--- config.mk ---
export PLATFORM = ihp-sg13g2
export DESIGN_NAME = alu_scheduler
export DESIGN_NICKNAME = d
export VERILOG_FILES = /design/src/rtl/alu_pkg.sv /design/src/rtl/alu_scheduler_rr_arbiter2.sv /design/src/rtl/alu_scheduler.sv
export SDC_FILE = /design/constraint.sdc
export NUM_CORES = 1
export LEC_CHECK = 0
export ABC_AREA = 1
export BUFFER_PORTS_ARGS = -buffer_cell sg13g2_buf_2
export CAP_MARGIN = 20
export CELL_PAD_IN_SITES_DETAIL_PLACEMENT = 2
export CELL_PAD_IN_SITES_GLOBAL_PLACEMENT = 2
export CORE_UTILIZATION = 32
export DETAILED_ROUTE_END_ITERATION = 12
export GPL_TIMING_DRIVEN = 0
export MAX_ROUTING_LAYER = Metal4
export PLACE_DENSITY = 0.95
export RECOVER_POWER = 50
export SYNTH_ARGS = -nofsm -noshare
export SYNTH_HDL_FRONTEND = slang
export SYNTH_SLANG_ARGS = --single-unit
--- constraint.sdc ---
create_clock -name clk -period 3.8 [get_ports clk]
set_clock_uncertainty 0.2 [all_clocks]
set_input_delay 0 -clock clk [delete_from_list [all_inputs] [get_ports clk]]
set_output_delay 0 -clock clk [all_outputs]
set_load 0.1 [all_outputs]
--- src/rtl/alu_pkg.sv ---
// Shared definitions for the ALU request scheduler: opcodes, FSM states,
// the captured-response record and the per-opcode latency lookup.
package alu_pkg;

  localparam int OP_W  = 4;
  localparam int CNT_W = 16;

  localparam logic [OP_W-1:0] OP_ADD  = 4'd0;
  localparam logic [OP_W-1:0] OP_MUL  = 4'd1;
  localparam logic [OP_W-1:0] OP_SUB  = 4'd2;
  localparam logic [OP_W-1:0] OP_SLL  = 4'd3;
  localparam logic [OP_W-1:0] OP_SRL  = 4'd4;
  localparam logic [OP_W-1:0] OP_SRA  = 4'd5;
  localparam logic [OP_W-1:0] OP_AND  = 4'd6;
  localparam logic [OP_W-1:0] OP_OR   = 4'd7;
  localparam logic [OP_W-1:0] OP_XOR  = 4'd8;
  localparam logic [OP_W-1:0] OP_NOR  = 4'd9;
  localparam logic [OP_W-1:0] OP_DIV  = 4'd10;
  localparam logic [OP_W-1:0] OP_LAST = OP_DIV;

  typedef enum logic [1:0] {
    IDLE,
    EXEC,
    RESP
  } state_e;

  // Everything handed back to the consumer alongside rsp_valid.
  typedef struct packed {
    logic [31:0] s;
    logic        carry;
    logic        overflow;
    logic        zero;
    logic        err;
  } rsp_t;

  // Codes above OP_LAST have no ALU function behind them.
  function automatic logic op_illegal(input logic [OP_W-1:0] op);
    return op > OP_LAST;
  endfunction

  // Number of execute cycles the operands must be held on the ALU inputs.
  function automatic logic [CNT_W-1:0] op_latency(input logic [OP_W-1:0] op,
                                                  input int unsigned basic_cycles,
                                                  input int unsigned mul_cycles,
                                                  input int unsigned div_cycles);
    logic [CNT_W-1:0] lat;
    case (op)
      OP_MUL:  lat = CNT_W'(mul_cycles);
      OP_DIV:  lat = CNT_W'(div_cycles);
      default: lat = CNT_W'(basic_cycles);
    endcase
    return lat;
  endfunction

endpackage

--- src/rtl/alu_scheduler_rr_arbiter2.sv ---
// Two-way round-robin arbiter: a lone request wins outright, a tie goes to
// the requester that was not granted last time.
module rr_arbiter2 (
  input  logic [1:0] req_i,
  input  logic       enable_i,
  input  logic       last_grant_i,
  output logic [1:0] grant_o
);

  // One-hot (or empty) grant, only while the scheduler can take work.
  always_comb begin
    // NOTE: every output of a combinational block gets a default first so no
    // path through the branches leaves it unassigned and infers a latch.
    grant_o = 2'b00;
    if (enable_i) begin
      case (req_i)
        2'b01:   grant_o = 2'b01;
        2'b10:   grant_o = 2'b10;
        2'b11:   grant_o = last_grant_i ? 2'b01 : 2'b10;
        default: grant_o = 2'b00;
      endcase
    end
  end

endmodule

--- src/rtl/alu_scheduler.sv ---
// Shares one combinational ALU between two requesters. A granted request's
// operands are registered onto the ALU and held for the opcode's multicycle
// window, then the result is captured and returned with a valid/ready
// handshake tagged with the owning requester.
module alu_scheduler
  import alu_pkg::*;
#(
  parameter int unsigned BASIC_CYCLES = 1,
  parameter int unsigned MUL_CYCLES   = 4,
  parameter int unsigned DIV_CYCLES   = 8
) (
  input  logic        clk,
  input  logic        rst_n,
  input  logic        req0_valid,
  output logic        req0_ready,
  input  logic [3:0]  req0_op,
  input  logic [31:0] req0_a,
  input  logic [31:0] req0_b,
  input  logic        req1_valid,
  output logic        req1_ready,
  input  logic [3:0]  req1_op,
  input  logic [31:0] req1_a,
  input  logic [31:0] req1_b,
  output logic [31:0] alu_A,
  output logic [31:0] alu_B,
  output logic [3:0]  alu_control,
  input  logic [31:0] alu_S,
  input  logic        alu_carry,
  input  logic        alu_overflow,
  input  logic        alu_zero,
  output logic        rsp_valid,
  input  logic        rsp_ready,
  output logic        rsp_id,
  output logic [31:0] rsp_S,
  output logic        rsp_carry,
  output logic        rsp_overflow,
  output logic        rsp_zero,
  output logic        rsp_err
);

  state_e           state_q, state_d;
  logic [31:0]      alu_a_q, alu_a_d;
  logic [31:0]      alu_b_q, alu_b_d;
  logic [OP_W-1:0]  alu_op_q, alu_op_d;
  logic [CNT_W-1:0] cnt_q, cnt_d;
  logic             id_q, id_d;
  logic             last_grant_q, last_grant_d;
  logic             rsp_valid_q, rsp_valid_d;
  rsp_t             rsp_q, rsp_d;

  logic [1:0]       grant;
  logic             sel;
  logic [OP_W-1:0]  sel_op;
  logic [31:0]      sel_a;
  logic [31:0]      sel_b;

  rr_arbiter2 u_arb (
    .req_i        ({req1_valid, req0_valid}),
    .enable_i     (state_q == IDLE),
    .last_grant_i (last_grant_q),
    .grant_o      (grant)
  );

  // The arbiter grant is one-hot, so grant[1] alone picks the requester.
  assign sel    = grant[1];
  assign sel_op = sel ? req1_op : req0_op;
  assign sel_a  = sel ? req1_a  : req0_a;
  assign sel_b  = sel ? req1_b  : req0_b;

  // Next-state logic for the IDLE -> EXEC -> RESP issue cycle.
  always_comb begin
    state_d      = state_q;
    alu_a_d      = alu_a_q;
    alu_b_d      = alu_b_q;
    alu_op_d     = alu_op_q;
    cnt_d        = cnt_q;
    id_d         = id_q;
    last_grant_d = last_grant_q;
    rsp_valid_d  = rsp_valid_q;
    rsp_d        = rsp_q;

    case (state_q)
      IDLE: begin
        if (grant != 2'b00) begin
          alu_a_d      = sel_a;
          alu_b_d      = sel_b;
          alu_op_d     = sel_op;
          id_d         = sel;
          last_grant_d = sel;
          if (op_illegal(sel_op)) begin
            // No ALU work: the error response is prepared now and raised
            // from RESP one cycle later.
            rsp_d   = '{s: 32'd0, carry: 1'b0, overflow: 1'b0, zero: 1'b0, err: 1'b1};
            state_d = RESP;
          end else begin
            cnt_d   = op_latency(sel_op, BASIC_CYCLES, MUL_CYCLES, DIV_CYCLES) - CNT_W'(1);
            state_d = EXEC;
          end
        end
      end

      EXEC: begin
        if (cnt_q == '0) begin
          rsp_d       = '{s: alu_S, carry: alu_carry, overflow: alu_overflow,
                          zero: alu_zero, err: 1'b0};
          rsp_valid_d = 1'b1;
          state_d     = RESP;
        end else begin
          cnt_d = cnt_q - CNT_W'(1);
        end
      end

      RESP: begin
        if (!rsp_valid_q) begin
          // Only reached after an illegal opcode.
          rsp_valid_d = 1'b1;
        end else if (rsp_ready) begin
          rsp_valid_d = 1'b0;
          state_d     = IDLE;
        end
      end

      default: state_d = IDLE;
    endcase
  end

  // State and datapath registers; reset discards any in-flight operation.
  always_ff @(posedge clk or negedge rst_n) begin
    if (!rst_n) begin
      state_q      <= IDLE;
      alu_a_q      <= '0;
      alu_b_q      <= '0;
      alu_op_q     <= '0;
      cnt_q        <= '0;
      id_q         <= 1'b0;
      last_grant_q <= 1'b1;
      rsp_valid_q  <= 1'b0;
      rsp_q        <= '0;
    end else begin
      // NOTE: non-blocking assignments here so every register samples the
      // pre-edge value of the others, independent of statement order.
      state_q      <= state_d;
      alu_a_q      <= alu_a_d;
      alu_b_q      <= alu_b_d;
      alu_op_q     <= alu_op_d;
      cnt_q        <= cnt_d;
      id_q         <= id_d;
      last_grant_q <= last_grant_d;
      rsp_valid_q  <= rsp_valid_d;
      rsp_q        <= rsp_d;
    end
  end

  assign req0_ready   = grant[0];
  assign req1_ready   = grant[1];
  assign alu_A        = alu_a_q;
  assign alu_B        = alu_b_q;
  assign alu_control  = alu_op_q;
  assign rsp_valid    = rsp_valid_q;
  assign rsp_id       = id_q;
  assign rsp_S        = rsp_q.s;
  assign rsp_carry    = rsp_q.carry;
  assign rsp_overflow = rsp_q.overflow;
  assign rsp_zero     = rsp_q.zero;
  assign rsp_err      = rsp_q.err;

endmodule

After elaboration in Yosys (flattened, before gate mapping)

Index checks and enable logic that the tools add are counted.

Add/subtract/negate cells: 2
$lt $le $gt $ge: 1
Eq/ne operators: 14
Mux-type cells: 28
Reductions and logical operators: 10

Operators with widths:

| cell                    | count |
|---|---|
| $mux W36                | 3 |
| $mux W16                | 6 |
| $pmux W36 S2            | 1 |
| $mux W32                | 2 |
| $pmux W16 S2            | 1 |
| $sub A16 B1 Y16 const B | 2 |
| $logic_not A16 Y1       | 1 |
| $mux W2                 | 7 |
| $ne A2 B2 Y1 const B    | 7 |
| $pmux W2 S3             | 2 |
| $reduce_and A4 Y1       | 3 |
| $pmux W4 S2             | 1 |
| $eq A2 B2 Y1 const B    | 3 |
| $reduce_bool A2 Y1      | 3 |
| $eq A2 B1 Y1 const B    | 2 |
| $eq A4 B1 Y1 const B    | 1 |
| $eq A4 B4 Y1 const B    | 1 |
| $gt A4 B4 Y1 const B    | 1 |
| $mux W4                 | 1 |
| $reduce_and A2 Y1       | 2 |
| $mux W1                 | 3 |
| $logic_not A2 Y1        | 1 |
| $pmux W1 S2             | 1 |

Flip-flop bits (word level): 125
Input port bits: 176
Output and inout bits: 108
Word-level logic and storage cells: 68

Depth between registers and ports, before layout

Gate-level depths: netlist of the first run.

Depth in word-level cells: 13
Mapped depth: 19
Depth with buffers taken out: 18

Modules after synthesis

From an unflattened synthesis of the first run, not the netlist that was laid out.

Cells, all modules: 641
Area, all modules: 10,432.2 um^2

Modules (own cells, without submodules):

| module        | instances | cells an instance | area an instance (um^2) | seq. area each (um^2) |
|---|---|---|---|---|
| alu_scheduler | 1         | 633               | 10,352.4                | 6,123.6 |
| rr_arbiter2   | 1         | 8                 | 79.8                    | 0.0 |

Least setup slack after synthesis of the first run

Ideal clock, no wire load.

Path kind: register to register
Start point: register state_q[0]
End point: register cnt_q[13]
Setup time: 0.118 ns
Arrival: 1.716 ns
Required time: 3.482 ns
Setup slack: 1.766 ns
Cell stages (with the launch flop): 19
Buffers on the path: 2
Clock period less this slack: 2.034 ns
Cells stage by stage: dfrbpq_1 nor2_2 nand3_1 buf_4 buf_8 nand2_2 nand2_1 nor2_2 nand2_2 nand3_1 nand3_1 nor3_2 nand3_1 nor3_2 nand3_1 nand2_1 nand2_2 nand2_2 nand2_2

Longest elaborated chain between the ends: 12
Elaborated cells on any way between the ends: 21
Those cells by class: 1 x add/sub; 1 x order compare; 6 x eq/ne; 9 x mux; 4 x reduce/logical

Ends and longest elaborated chain:

| what                                                | line                                     | text |
|---|---|---|
| start, declared                                     | alu_scheduler.sv:41                      | `state_e state_q, state_d;` |
| start signal, assigned                              | alu_scheduler.sv:142                     | `state_q <= state_d;` |
| $logic_not A2 Y1                                    | alu_scheduler.sv:59, alu_scheduler.sv:82 |  |
| $mux W2                                             | alu_scheduler_rr_arbiter2.sv:15          | `if (enable_i) begin` |
| $mux W4                                             | alu_scheduler.sv:66                      | `assign sel_op = sel ? req1_op : req0_op;` |
| $eq A4 B4 Y1 / $eq A4 B1 Y1 (equally long branches) | alu_pkg.sv:47                            | `case (op)` |
| $pmux W4 S2                                         | alu_pkg.sv:47                            |  |
| $mux W16                                            | alu_scheduler.sv:90                      | `if (op_illegal(sel_op)) begin` |
| $mux W16                                            | alu_scheduler.sv:84                      | `if (grant != 2'b00) begin` |
| $mux W16                                            | alu_scheduler.sv:82                      | `case (state_q)` |
| $sub A16 B1 Y16                                     | alu_scheduler.sv:96                      | `cnt_d = op_latency(sel_op, BASIC_CYCLES, MUL_CYCLES, DIV_CYCLES) - CNT_W'(1);` |
| $mux W16                                            | alu_scheduler.sv:90                      |  |
| $mux W16                                            | alu_scheduler.sv:84                      |  |
| $pmux W16 S2                                        | alu_scheduler.sv:82                      |  |
| end signal, assigned                                | alu_scheduler.sv:146                     | `cnt_q <= cnt_d;` |
| end, declared                                       | alu_scheduler.sv:45                      | `logic [CNT_W-1:0] cnt_q, cnt_d;` |

Parallel ways exist; a longest one is shown, timed or not. The select of a mux whose other input is x is not followed.
A chain may end at the register's enable or synchronous reset.

Worst setup path after layout of the first run

Ends and elaborated chain as after synthesis.

==> results.sh, run 1 <==
export IMPL_insertion_delay_ns=0.37
export IMPL_hpwl_um=29500
export IMPL_pwr_density_cell_nw_per_um2=478
export IMPL_fin_crit_sh_pct=82.0
export IMPL_arrival_ns=3.17
export IMPL_dpl_cell_count=1040
export IMPL_multi_input_area_um2=3890
export IMPL_rows=48
export IMPL_clk_pin_slew_ns=0.03
export IMPL_slowest_stage="dlygate4sd3_1"
export IMPL_layout_commonest_cell="dlygate4sd3_1"
export IMPL_grt_usage_pct=20.7
export IMPL_nFillCells=2048
export IMPL_hold_violations=0
export IMPL_cp_max_fo=6
export IMPL_synth_main_ff_cell="dfrbpq_1"
export IMPL_wirelength_um=54400
export IMPL_clock_power_share_pct=20.7
export IMPL_combPwrFrac_pct=47.2
export IMPL_ir_drop_mv=7.88
export IMPL_drv_cap=0
export IMPL_taps=0
export IMPL_required_ns=3.85
export IMPL_drc=0
export IMPL_start_kind="flop"
export IMPL_drt_iter0_drc=490
export IMPL_final_cell_mix="dlygate4sd3_1 (222), buf_1 (199), nand2_1 (192), buf_2 (176), dfrbpq_1 (125)"
export IMPL_final_cells=1314
export IMPL_path_common_cell="nand2_2"
export IMPL_grt_pass1_vias=8407
export IMPL_antenna_found_initial=0
export IMPL_synth_area_top_cells="dfrbpq_1 (57%), nand2_1 (13%), o21ai_1 (7.0%)"
export IMPL_period_needed_ns=3.12
export IMPL_yosysUniqueCellTypes=26
export IMPL_overflow=0
export IMPL_clock_sinks=125
export IMPL_max_freq_ghz=0.321
export IMPL_path_cells="nor2_2 -> nand3_1 -> buf_4 -> nand2_2 -> dlygate4sd3_1 -> nand2_2 -> nor2_1 -> nand2_2 -> nand3_1 -> nand3_1 -> nor3_2 -> nand3_1 -> nor3_2 -> nand3_1 -> nand2_1 -> nand2_2 -> nand2_2 -> nand2_2"
export IMPL_switching_share_pct=43.3
export IMPL_routedWlPerCell_um=41.4
export IMPL_via_count=7907
export IMPL_area_delta_synth_final_pct=74.1
export IMPL_numCtsBuffers=49
export IMPL_slew_violations=0
export IMPL_cts_tree="done"
export IMPL_seqCellArea_um2=6120
export IMPL_synth_top_cell_area_share_pct=57.2
export IMPL_postCtsSetupBuffers=0
export IMPL_initial_utilization_pct=32.4
export IMPL_cts_max_level=5
export IMPL_internal_power_mw=5.05
export IMPL_critPathBufInv=2
export IMPL_synth_nets=875
export IMPL_grt_max_degree=17
export IMPL_worstSetupPathType="flop to flop"
export IMPL_finalSetupTns_ns=0
export IMPL_status="complete, but fails checks"
export IMPL_rsz0062_at_grt="false"
export IMPL_slew_headroom_pct=80.8
export IMPL_cts_hold_buffers_added=221
export IMPL_endpoint_kind="flop"
export IMPL_avgViaCountPerCell=6.02
export IMPL_die_w_um=218
export IMPL_port_buffers=283
export IMPL_max_stage_delay_ns=0.38
export IMPL_layout_drive_gt1_share_pct=18.9
export IMPL_core_area_um2=33100
export IMPL_cts_root_buf="buf_8"
export IMPL_seqPwrFrac_pct=32.2
export IMPL_die_area_um2=47500
export IMPL_num_nets_final=1489
export IMPL_yosys_warnings=1
export IMPL_post_route_util_pct=56.4
export IMPL_io_pins=284
export IMPL_clock_path_buffers=3
export IMPL_finalWorstSetupSlack_ns=0.683
export IMPL_cp_top_family="simple AND/OR/NAND/NOR gates"
export IMPL_violations="max-fanout violations"
export IMPL_min_path_type="primary input to flop"
export IMPL_ant_nets=0
export IMPL_pre_cts_ws_ns=1.04
export IMPL_cts_resized=0
export IMPL_drv_fanout=1
export IMPL_die_y_um=218
export IMPL_synth_area_um2=10700
export IMPL_dr_pass1_iters=4
export IMPL_grt_pass1_wl_um=77700
export IMPL_globalplace_congestion=0.730
export IMPL_synthCells=699
export IMPL_antenna_cells=0
export IMPL_tightestPinTransition_ns=0.480
export IMPL_p_sw_mw=3.87
export IMPL_leakage_nw=1050
export IMPL_syn_area_per_cell_um2=15.3
export IMPL_ys_ff_latch=125
export IMPL_ys_seq_area_share_pct=57.2
export IMPL_synth_top_cell_by_area="dfrbpq_1"
export IMPL_setup_violations=0
## power by group through the flow
| stage | clock network [mW] | registers (mW) | logic, mW |
|---|---|---|---|
| floorplan | 0 | 4.36 | 0.880 |
| global placement | 0 | 2.80 | 3.23 |
| detailed placement | 0 | 2.81 | 3.40 |
| CTS | 1.79 | 2.81 | 4.06 |
| global route | 1.90 | 2.90 | 4.42 |
| finish | 1.84 | 2.87 | 4.21 |
## synthesized netlist by cell type, drive strengths merged, types with 3 or more instances
library cell  number
nand2            203
dfrbpq           125
o21ai             83
inv               71
nor2              51
a21oi             47
nand3             45
buf               37
nor3               8
a22oi              6
nand2b             5
nor2b              4
nand4              3
## layer usage
metal | routed length (um) | vias to the layer above | track usage [%]
Metal1 | - | 3580 | -
Metal2 | 30400 | 4064 | 41.3
Metal3 | 21200 | 263 | 19.9
Metal4 | 2820 | 0 | 1.10
Metal5 | 0 | - | -
## cells by family after synthesis
kind of cell    share of synthesized area, %
simple gates                            24.1
mux                                    0.169
compound gates                          11.9
flops                                   57.2
xor+xnor                               0.271
buf+inv                                 6.47
## worst register-to-register path, stage by stage, from the launching register on
cell	delay, ns
dfrbpq_1	0.21
nor2_2	0.15
nand3_1	0.16
buf_4	0.14
nand2_2	0.03
dlygate4sd3_1	0.38
nand2_2	0.08
nor2_1	0.16
nand2_2	0.10
nand3_1	0.07
nand3_1	0.21
nor3_2	0.23
nand3_1	0.29
nor3_2	0.21
nand3_1	0.16
nand2_1	0.08
nand2_2	0.05
nand2_2	0.04
nand2_2	0.04
## through the flow
| step | total power, mW | hold slack, ns | area (um^2) |
|---|---|---|---|
| after floorplan | 5.24 | -0.103 | 10700 |
| after global placement | 6.02 | -0.0264 | 13300 |
| after detailed placement | 6.21 | -0.0187 | 13700 |
| after CTS | 8.66 | -0.132 | 18800 |
| after global routing | 9.23 | 0.00773 | 18700 |
| final | 8.92 | 0.0136 | 18700 |
## registers in the layout, summed over array words and instances (netlist names), 2 cells and up
signal       count
rsp_S           32
state_q          2
alu_A           32
cnt_q           16
alu_B           32
alu_control      4
## final cells by class
cell class / count / share of cell area, %
inverter: 71 / 2.11
timing repair buffer: 563 / 34.4
buffer: 37 / 1.61
clock inverter: 3 / 0.0876
clock buffer: 49 / 8.07
multi-input combinational: 466 / 20.9
sequential: 125 / 32.8
## final timing paths
check                                  startpoint                     to  slack (ns)  cells after the start
min reg2reg                 cnt_q[14]$_DFFE_PN0P_  cnt_q[14]$_DFFE_PN0P_        0.10                      2
max in group asynchronous                   rst_n  alu_B[21]$_DFFE_PN0P_        2.38                      5
max reg2reg                state_q[0]$_DFFE_PN0P_  cnt_q[13]$_DFFE_PN0P_        0.68                     18
max                        state_q[0]$_DFFE_PN0P_  cnt_q[13]$_DFFE_PN0P_        0.68                     18
min in group asynchronous                   rst_n  alu_A[24]$_DFFE_PN0P_        0.33                      3
min                                     req1_a[8]   alu_A[8]$_DFFE_PN0P_        0.01                      4
Power figures use the tool's default switching activity.
==> inputs of run 2 (changes only) <==
Settings changed: ABC_AREA 1 to 0, CORE_UTILIZATION 32 to 31, PLACE_DENSITY 0.95 to 0.92.
Clock period 3.8 ns to 3 ns, I/O delays scaled along.
==> results.sh, run 2 <==
export IMPL_status="complete, but fails checks"
export IMPL_violations="negative hold slack, max-fanout violations"
export IMPL_hpwl_um=28300
export IMPL_drv_fanout=1
export IMPL_synth_top_cell_by_area="dfrbpq_1"
export IMPL_port_buffers=283
export IMPL_via_count=8148
export IMPL_min_path_type="primary input to flop"
export IMPL_route_metal3_wl_um=19300
export IMPL_fin_crit_sh_pct=95.0
export IMPL_dr_pass1_iters=5
export IMPL_overflow=0
export IMPL_hold_ws_ns=-0.00186
export IMPL_tightestPinTransition_ns=0.495
export IMPL_synth_area_top_cells="dfrbpq_1 (58%), mux2_1 (9.9%), o21ai_1 (7.9%)"
export IMPL_area_delta_synth_final_pct=74.9
export IMPL_postCtsSetupBuffers=0
export IMPL_wl_metal4_um=6550
export IMPL_num_nets_final=1376
export IMPL_cts_max_level=5
export IMPL_synthCells=589
export IMPL_yosysMostFrequentCell="dfrbpq_1"
export IMPL_multi_input_area_um2=3720
export IMPL_rows=48
export IMPL_routedWlPerCell_um=49.1
export IMPL_synth_top_cell_area_share_pct=57.6
export IMPL_postLayoutCellArea_um2=18600
export IMPL_pwr_density_cell_nw_per_um2=631
export IMPL_numCtsBuffers=49
export IMPL_wirelength_um=59000
export IMPL_die_w_um=220
export IMPL_core_area_um2=33500
export IMPL_drt_iter0_drc=690
export IMPL_drv_cap=0
export IMPL_required_ns=3.05
export IMPL_rsz0062_at_grt="false"
export IMPL_layout_commonest_cell="dlygate4sd3_1"
export IMPL_grt_max_degree=17
export IMPL_drc=0
export IMPL_slew_violations=0
export IMPL_cts_tree="done"
export IMPL_ys_seq_area_share_pct=57.6
export IMPL_period_needed_ns=2.85
export IMPL_avgViaCountPerCell=6.78
export IMPL_io_pins=284
export IMPL_arrival_ns=2.90
export IMPL_clock_sinks=125
export IMPL_place_area_um2=13600
export IMPL_synth_nets=765
export IMPL_grt_usage_pct=19.6
export IMPL_die_y_um=220
export IMPL_worstSetupPathType="flop to flop"
export IMPL_die_area_um2=48500
export IMPL_synth_area_um2=10600
export IMPL_initial_utilization_pct=31.7
export IMPL_synth_main_ff_cell="dfrbpq_1"
export IMPL_ant_nets=0
export IMPL_ys_ff_latch=125
export IMPL_syn_area_per_cell_um2=18.1
export IMPL_clock_path_buffers=3
export IMPL_nFillCells=2025
export IMPL_setup_violations=0
export IMPL_slew_headroom_pct=80.2
export IMPL_antenna_cells=0
export IMPL_yosysUniqueCellTypes=30
export IMPL_finalSetupTns_ns=0
export IMPL_cp_max_fo=8
export IMPL_yosys_warnings=1
export IMPL_final_cell_mix="dlygate4sd3_1 (225), buf_1 (182), buf_2 (181), dfrbpq_1 (125), o21ai_1 (93)"
export IMPL_grt_pass1_wl_um=73900
export IMPL_layout_drive_gt1_share_pct=20.1
export IMPL_endpoint_kind="flop"
export IMPL_grt_pass1_vias=7849
export IMPL_taps=0
export IMPL_ir_drop_mv=8.91
export IMPL_leakage_nw=1100
export IMPL_antenna_found_initial=0
export IMPL_clk_pin_slew_ns=0.03
export IMPL_globalplace_congestion=0.642
export IMPL_seqCellArea_um2=6120
export IMPL_start_kind="flop"
export IMPL_synthTopCellsByCount="dfrbpq_1 (125), o21ai_1 (93), inv_1 (84), mux2_1 (58), nand2_1 (51)"
export IMPL_max_freq_ghz=0.351
export IMPL_cts_root_buf="buf_8"
export IMPL_insertion_delay_ns=0.37
export IMPL_drt_metal2_wl_um=33200
export IMPL_hold_violations=1
## run 2: cell count changes after synthesis, sizes merged, moves of 14 or more
cell / before / now
nor2: 51 / 20
nand3: 45 / 7
nand2: 203 / 51
mux2: 1 / 59
inv: 71 / 85
a21oi: 47 / 11
a22oi: 6 / 40
## run 2: timing repair
action	4_1_cts	5_1_grt
gates resized for setup	0	6
endpoints found under the hold margin	110	17
hold buffers	197	28
setup endpoints to repair	0	7
## run 2: path summary, 6_finish.rpt
path / end / depth (start not counted) / start / slack, ns
max: alu_A[8]$_DFFE_PN0P_ / 14 / state_q[0]$_DFFE_PN0P_ / 0.15
min: alu_control[2]$_DFFE_PN0P_ / 5 / req1_valid / -0.002
min reg2reg: cnt_q[15]$_DFFE_PN0P_ / 2 / cnt_q[15]$_DFFE_PN0P_ / 0.11
max reg2reg: alu_A[8]$_DFFE_PN0P_ / 14 / state_q[0]$_DFFE_PN0P_ / 0.15
min in group asynchronous: rsp_S[9]$_DFFE_PN0P_ / 4 / rst_n / 0.42
max in group asynchronous: alu_B[11]$_DFFE_PN0P_ / 7 / rst_n / 1.42
## run 2: per-stage QoR
step           worst slack [ns]  instances  utilization, %  total power, mW
2_1_floorplan              1.25        589               -             7.20
3_5_place_dp              0.556        924            40.5             8.44
4_1_cts                 0.00940       1173            54.6             11.2
6_report                  0.149       1201            55.5             11.7
5_1_grt                  0.0295       1201            55.5             12.1
3_3_place_gp              0.920        872            39.4             8.25
## run 2: per-layer routing
metal / share of wire [%] / global-route usage (%)
Metal3: 33 / 16.5
Metal4: 11 / 2.96
Metal2: 56 / 40.4
Metal5: 0 / -
## run 2: final cells by class
type	count	share of cell area [%]
buffer	34	1.77
clock buffer	49	8.09
clock inverter	3	0.0878
inverter	85	2.52
multi-input combinational	345	20.0
sequential	125	32.9
timing repair buffer	560	34.6
## run 2: kinds of logic (layout without fill, tap and decap cells)
group	after synthesis	count (layout)	synth area share [%]
compound gates	155	155	14.3
mux	59	59	10.1
flops	125	125	57.6
buf+inv	119	731	7.44
simple gates	130	130	10.5
xor+xnor	1	1	0.137
## run 2: critical path, cell delays in order (launching register included)
cell	delay [ns]
dfrbpq_1	0.19
buf_8	0.09
nor2_2	0.10
nand3_1	0.13
buf_4	0.11
buf_2	0.15
inv_4	0.11
buf_2	0.14
buf_4	0.14
buf_1	0.14
buf_2	0.16
a22oi_1	0.13
dlygate4sd3_1	0.44
o21ai_1	0.05
dlygate4sd3_1	0.43
## run 2: power breakdown
group	switching, mW	internal [mW]
combinational	4.09	1.48
clock	0.789	1.59
sequential	0.414	3.37
total	5.30	6.44
==> inputs of run 3 (changes only) <==
Settings changed: CELL_PAD_IN_SITES_DETAIL_PLACEMENT 2 to 0, CELL_PAD_IN_SITES_GLOBAL_PLACEMENT 2 to 1, CORE_UTILIZATION 31 to 34, PLACE_DENSITY 0.92 to 0.84.
==> results.sh, run 3 (synthesis results as in run 2) <==
export IMPL_start_kind="flop"
export IMPL_r2r_slack_ns=0.19
export IMPL_dr_pass1_iters=5
export IMPL_num_nets_final=1408
export IMPL_postLayoutCellArea_um2=19100
export IMPL_rows=46
export IMPL_slew_headroom_pct=79.7
export IMPL_die_area_um2=44900
export IMPL_rsz0062_at_grt="false"
export IMPL_arrival_ns=2.85
export IMPL_ir_drop_mv=7.85
export IMPL_endpoint_kind="flop"
export IMPL_layout_drive_gt1_share_pct=19.5
export IMPL_dpl_cell_count=923
export IMPL_r2r_end="alu_A[3]$_DFFE_PN0P_"
export IMPL_clock_path_buffers=3
export IMPL_routedWlPerCell_um=32.4
export IMPL_area_delta_synth_final_pct=79.8
export IMPL_hold_violations=3
export IMPL_overflow=0
export IMPL_avgViaCountPerCell=6.00
export IMPL_pwr_density_cell_nw_per_um2=588
export IMPL_initial_utilization_pct=34.7
export IMPL_nFillCells=1445
export IMPL_final_cells=1233
export IMPL_design_power_total_mw=11.2
export IMPL_worstSetupPathType="flop to flop"
export IMPL_min_path_type="primary input to flop"
export IMPL_hold_start="req1_valid"
export IMPL_max_freq_ghz=0.355
export IMPL_multi_input_area_um2=3720
export IMPL_cp_max_fo=8
export IMPL_tightestPinTransition_ns=0.510
export IMPL_pre_cts_ws_ns=0.664
export IMPL_drc=0
export IMPL_r2r_start="state_q[0]$_DFFE_PN0P_"
export IMPL_antenna_cells=0
export IMPL_drv_fanout=1
export IMPL_hold_ws_ns=-0.0260
export IMPL_drt_iter0_drc=485
export IMPL_taps=0
export IMPL_slew_violations=0
export IMPL_fin_crit_sh_pct=93.8
export IMPL_required_ns=3.04
export IMPL_setup_violations=0
export IMPL_insertion_delay_ns=0.36
export IMPL_clock_sinks=125
export IMPL_core_area_um2=30600
export IMPL_post_route_util_pct=62.4
export IMPL_die_w_um=212
export IMPL_min_path_cells=5
export IMPL_final_cell_mix="dlygate4sd3_1 (258), buf_2 (182), buf_1 (181), dfrbpq_1 (125), o21ai_1 (93)"
export IMPL_hold_end="rsp_id$_DFFE_PN0P_"
export IMPL_via_count=7394
export IMPL_port_buffers=283
export IMPL_violations="negative hold slack, max-fanout violations"
export IMPL_wirelength_um=39900
export IMPL_grt_pass1_wl_um=52400
export IMPL_cts_tree="done"
export IMPL_die_y_um=212
export IMPL_clk_pin_slew_ns=0.02
export IMPL_timing_reg2reg_worst_path_depth=14
export IMPL_place_area_um2=13600
export IMPL_grt_pass1_vias=6968
export IMPL_antenna_found_initial=0
export IMPL_status="complete, but fails checks"
export IMPL_seqCellArea_um2=6120
export IMPL_grt_usage_pct=14.3
export IMPL_grt_max_degree=17
export IMPL_finalSetupTns_ns=0
export IMPL_layout_commonest_cell="dlygate4sd3_1"
export IMPL_leakage_nw=931
export IMPL_hpwl_um=23800
export IMPL_ant_nets=0
export IMPL_io_pins=284
export IMPL_numCtsBuffers=49
export IMPL_period_needed_ns=2.81
export IMPL_finalWorstSetupSlack_ns=0.187
export IMPL_cts_max_level=5
export IMPL_cts_root_buf="buf_8"
export IMPL_globalplace_congestion=0.675
export IMPL_drv_cap=0
[run 3: cell count changes in the layout (fill, tap and decap cells not counted), sizes merged]
cell / delta
buf: -1
dlygate4sd3: +33
[run 3: cell type report]
cell class	instances	share of cell area (%)
timing repair buffer	592	36.4
multi-input combinational	345	19.4
clock inverter	3	0.0854
inverter	85	2.43
clock buffer	49	7.87
buffer	34	1.71
sequential	125	32.0
[run 3: report_power, final]
part	total, mW	switching, mW	internal, mW
logic	5.34	3.72	1.62
clock network	2.24	0.661	1.58
registers	3.66	0.283	3.37
[run 3: metal layers]
metal	track usage (%)	vias up	routed length, um
Metal1	-	3389	-
Metal2	26.4	3584	20900
Metal3	15.2	421	15500
Metal4	1.03	0	3600
Metal5	-	-	0
[run 3: critical path: stages (launching register included)]
cell	delay, ns
dfrbpq_1	0.18
buf_8	0.08
nor2_2	0.08
nand3_1	0.10
buf_4	0.10
buf_1	0.17
inv_2	0.16
buf_1	0.17
buf_2	0.17
buf_1	0.14
buf_2	0.16
a22oi_1	0.11
dlygate4sd3_1	0.41
o21ai_1	0.05
dlygate4sd3_1	0.41
[run 3: repair_timing]
action | in CTS | in global routing
setup endpoints to repair | 0 | 16
resized for setup | 0 | 4
endpoints found under the hold margin | 118 | 31
setup buffers | 0 | 0
hold buffers | 196 | 62
[run 3: worst max path at each step]
stage,start,to,slack (ns),depth (start not counted)
final,state_q[0]$_DFFE_PN0P_,alu_A[3]$_DFFE_PN0P_,0.19,14
after global routing,state_q[0]$_DFFE_PN0P_,alu_A[4]$_DFFE_PN0P_,0.002,14
after CTS,state_q[0]$_DFFE_PN0P_,alu_A[21]$_DFFE_PN0P_,0.11,14
after detailed placement,state_q[0]$_DFFE_PN0P_,cnt_q[1]$_DFFE_PN0P_,0.66,15
after global placement,rst_n,alu_A[14]$_DFFE_PN0P_,0.95,1
after floorplan,state_q[0]$_DFFE_PN0P_,alu_A[18]$_DFFE_PN0P_,1.25,9
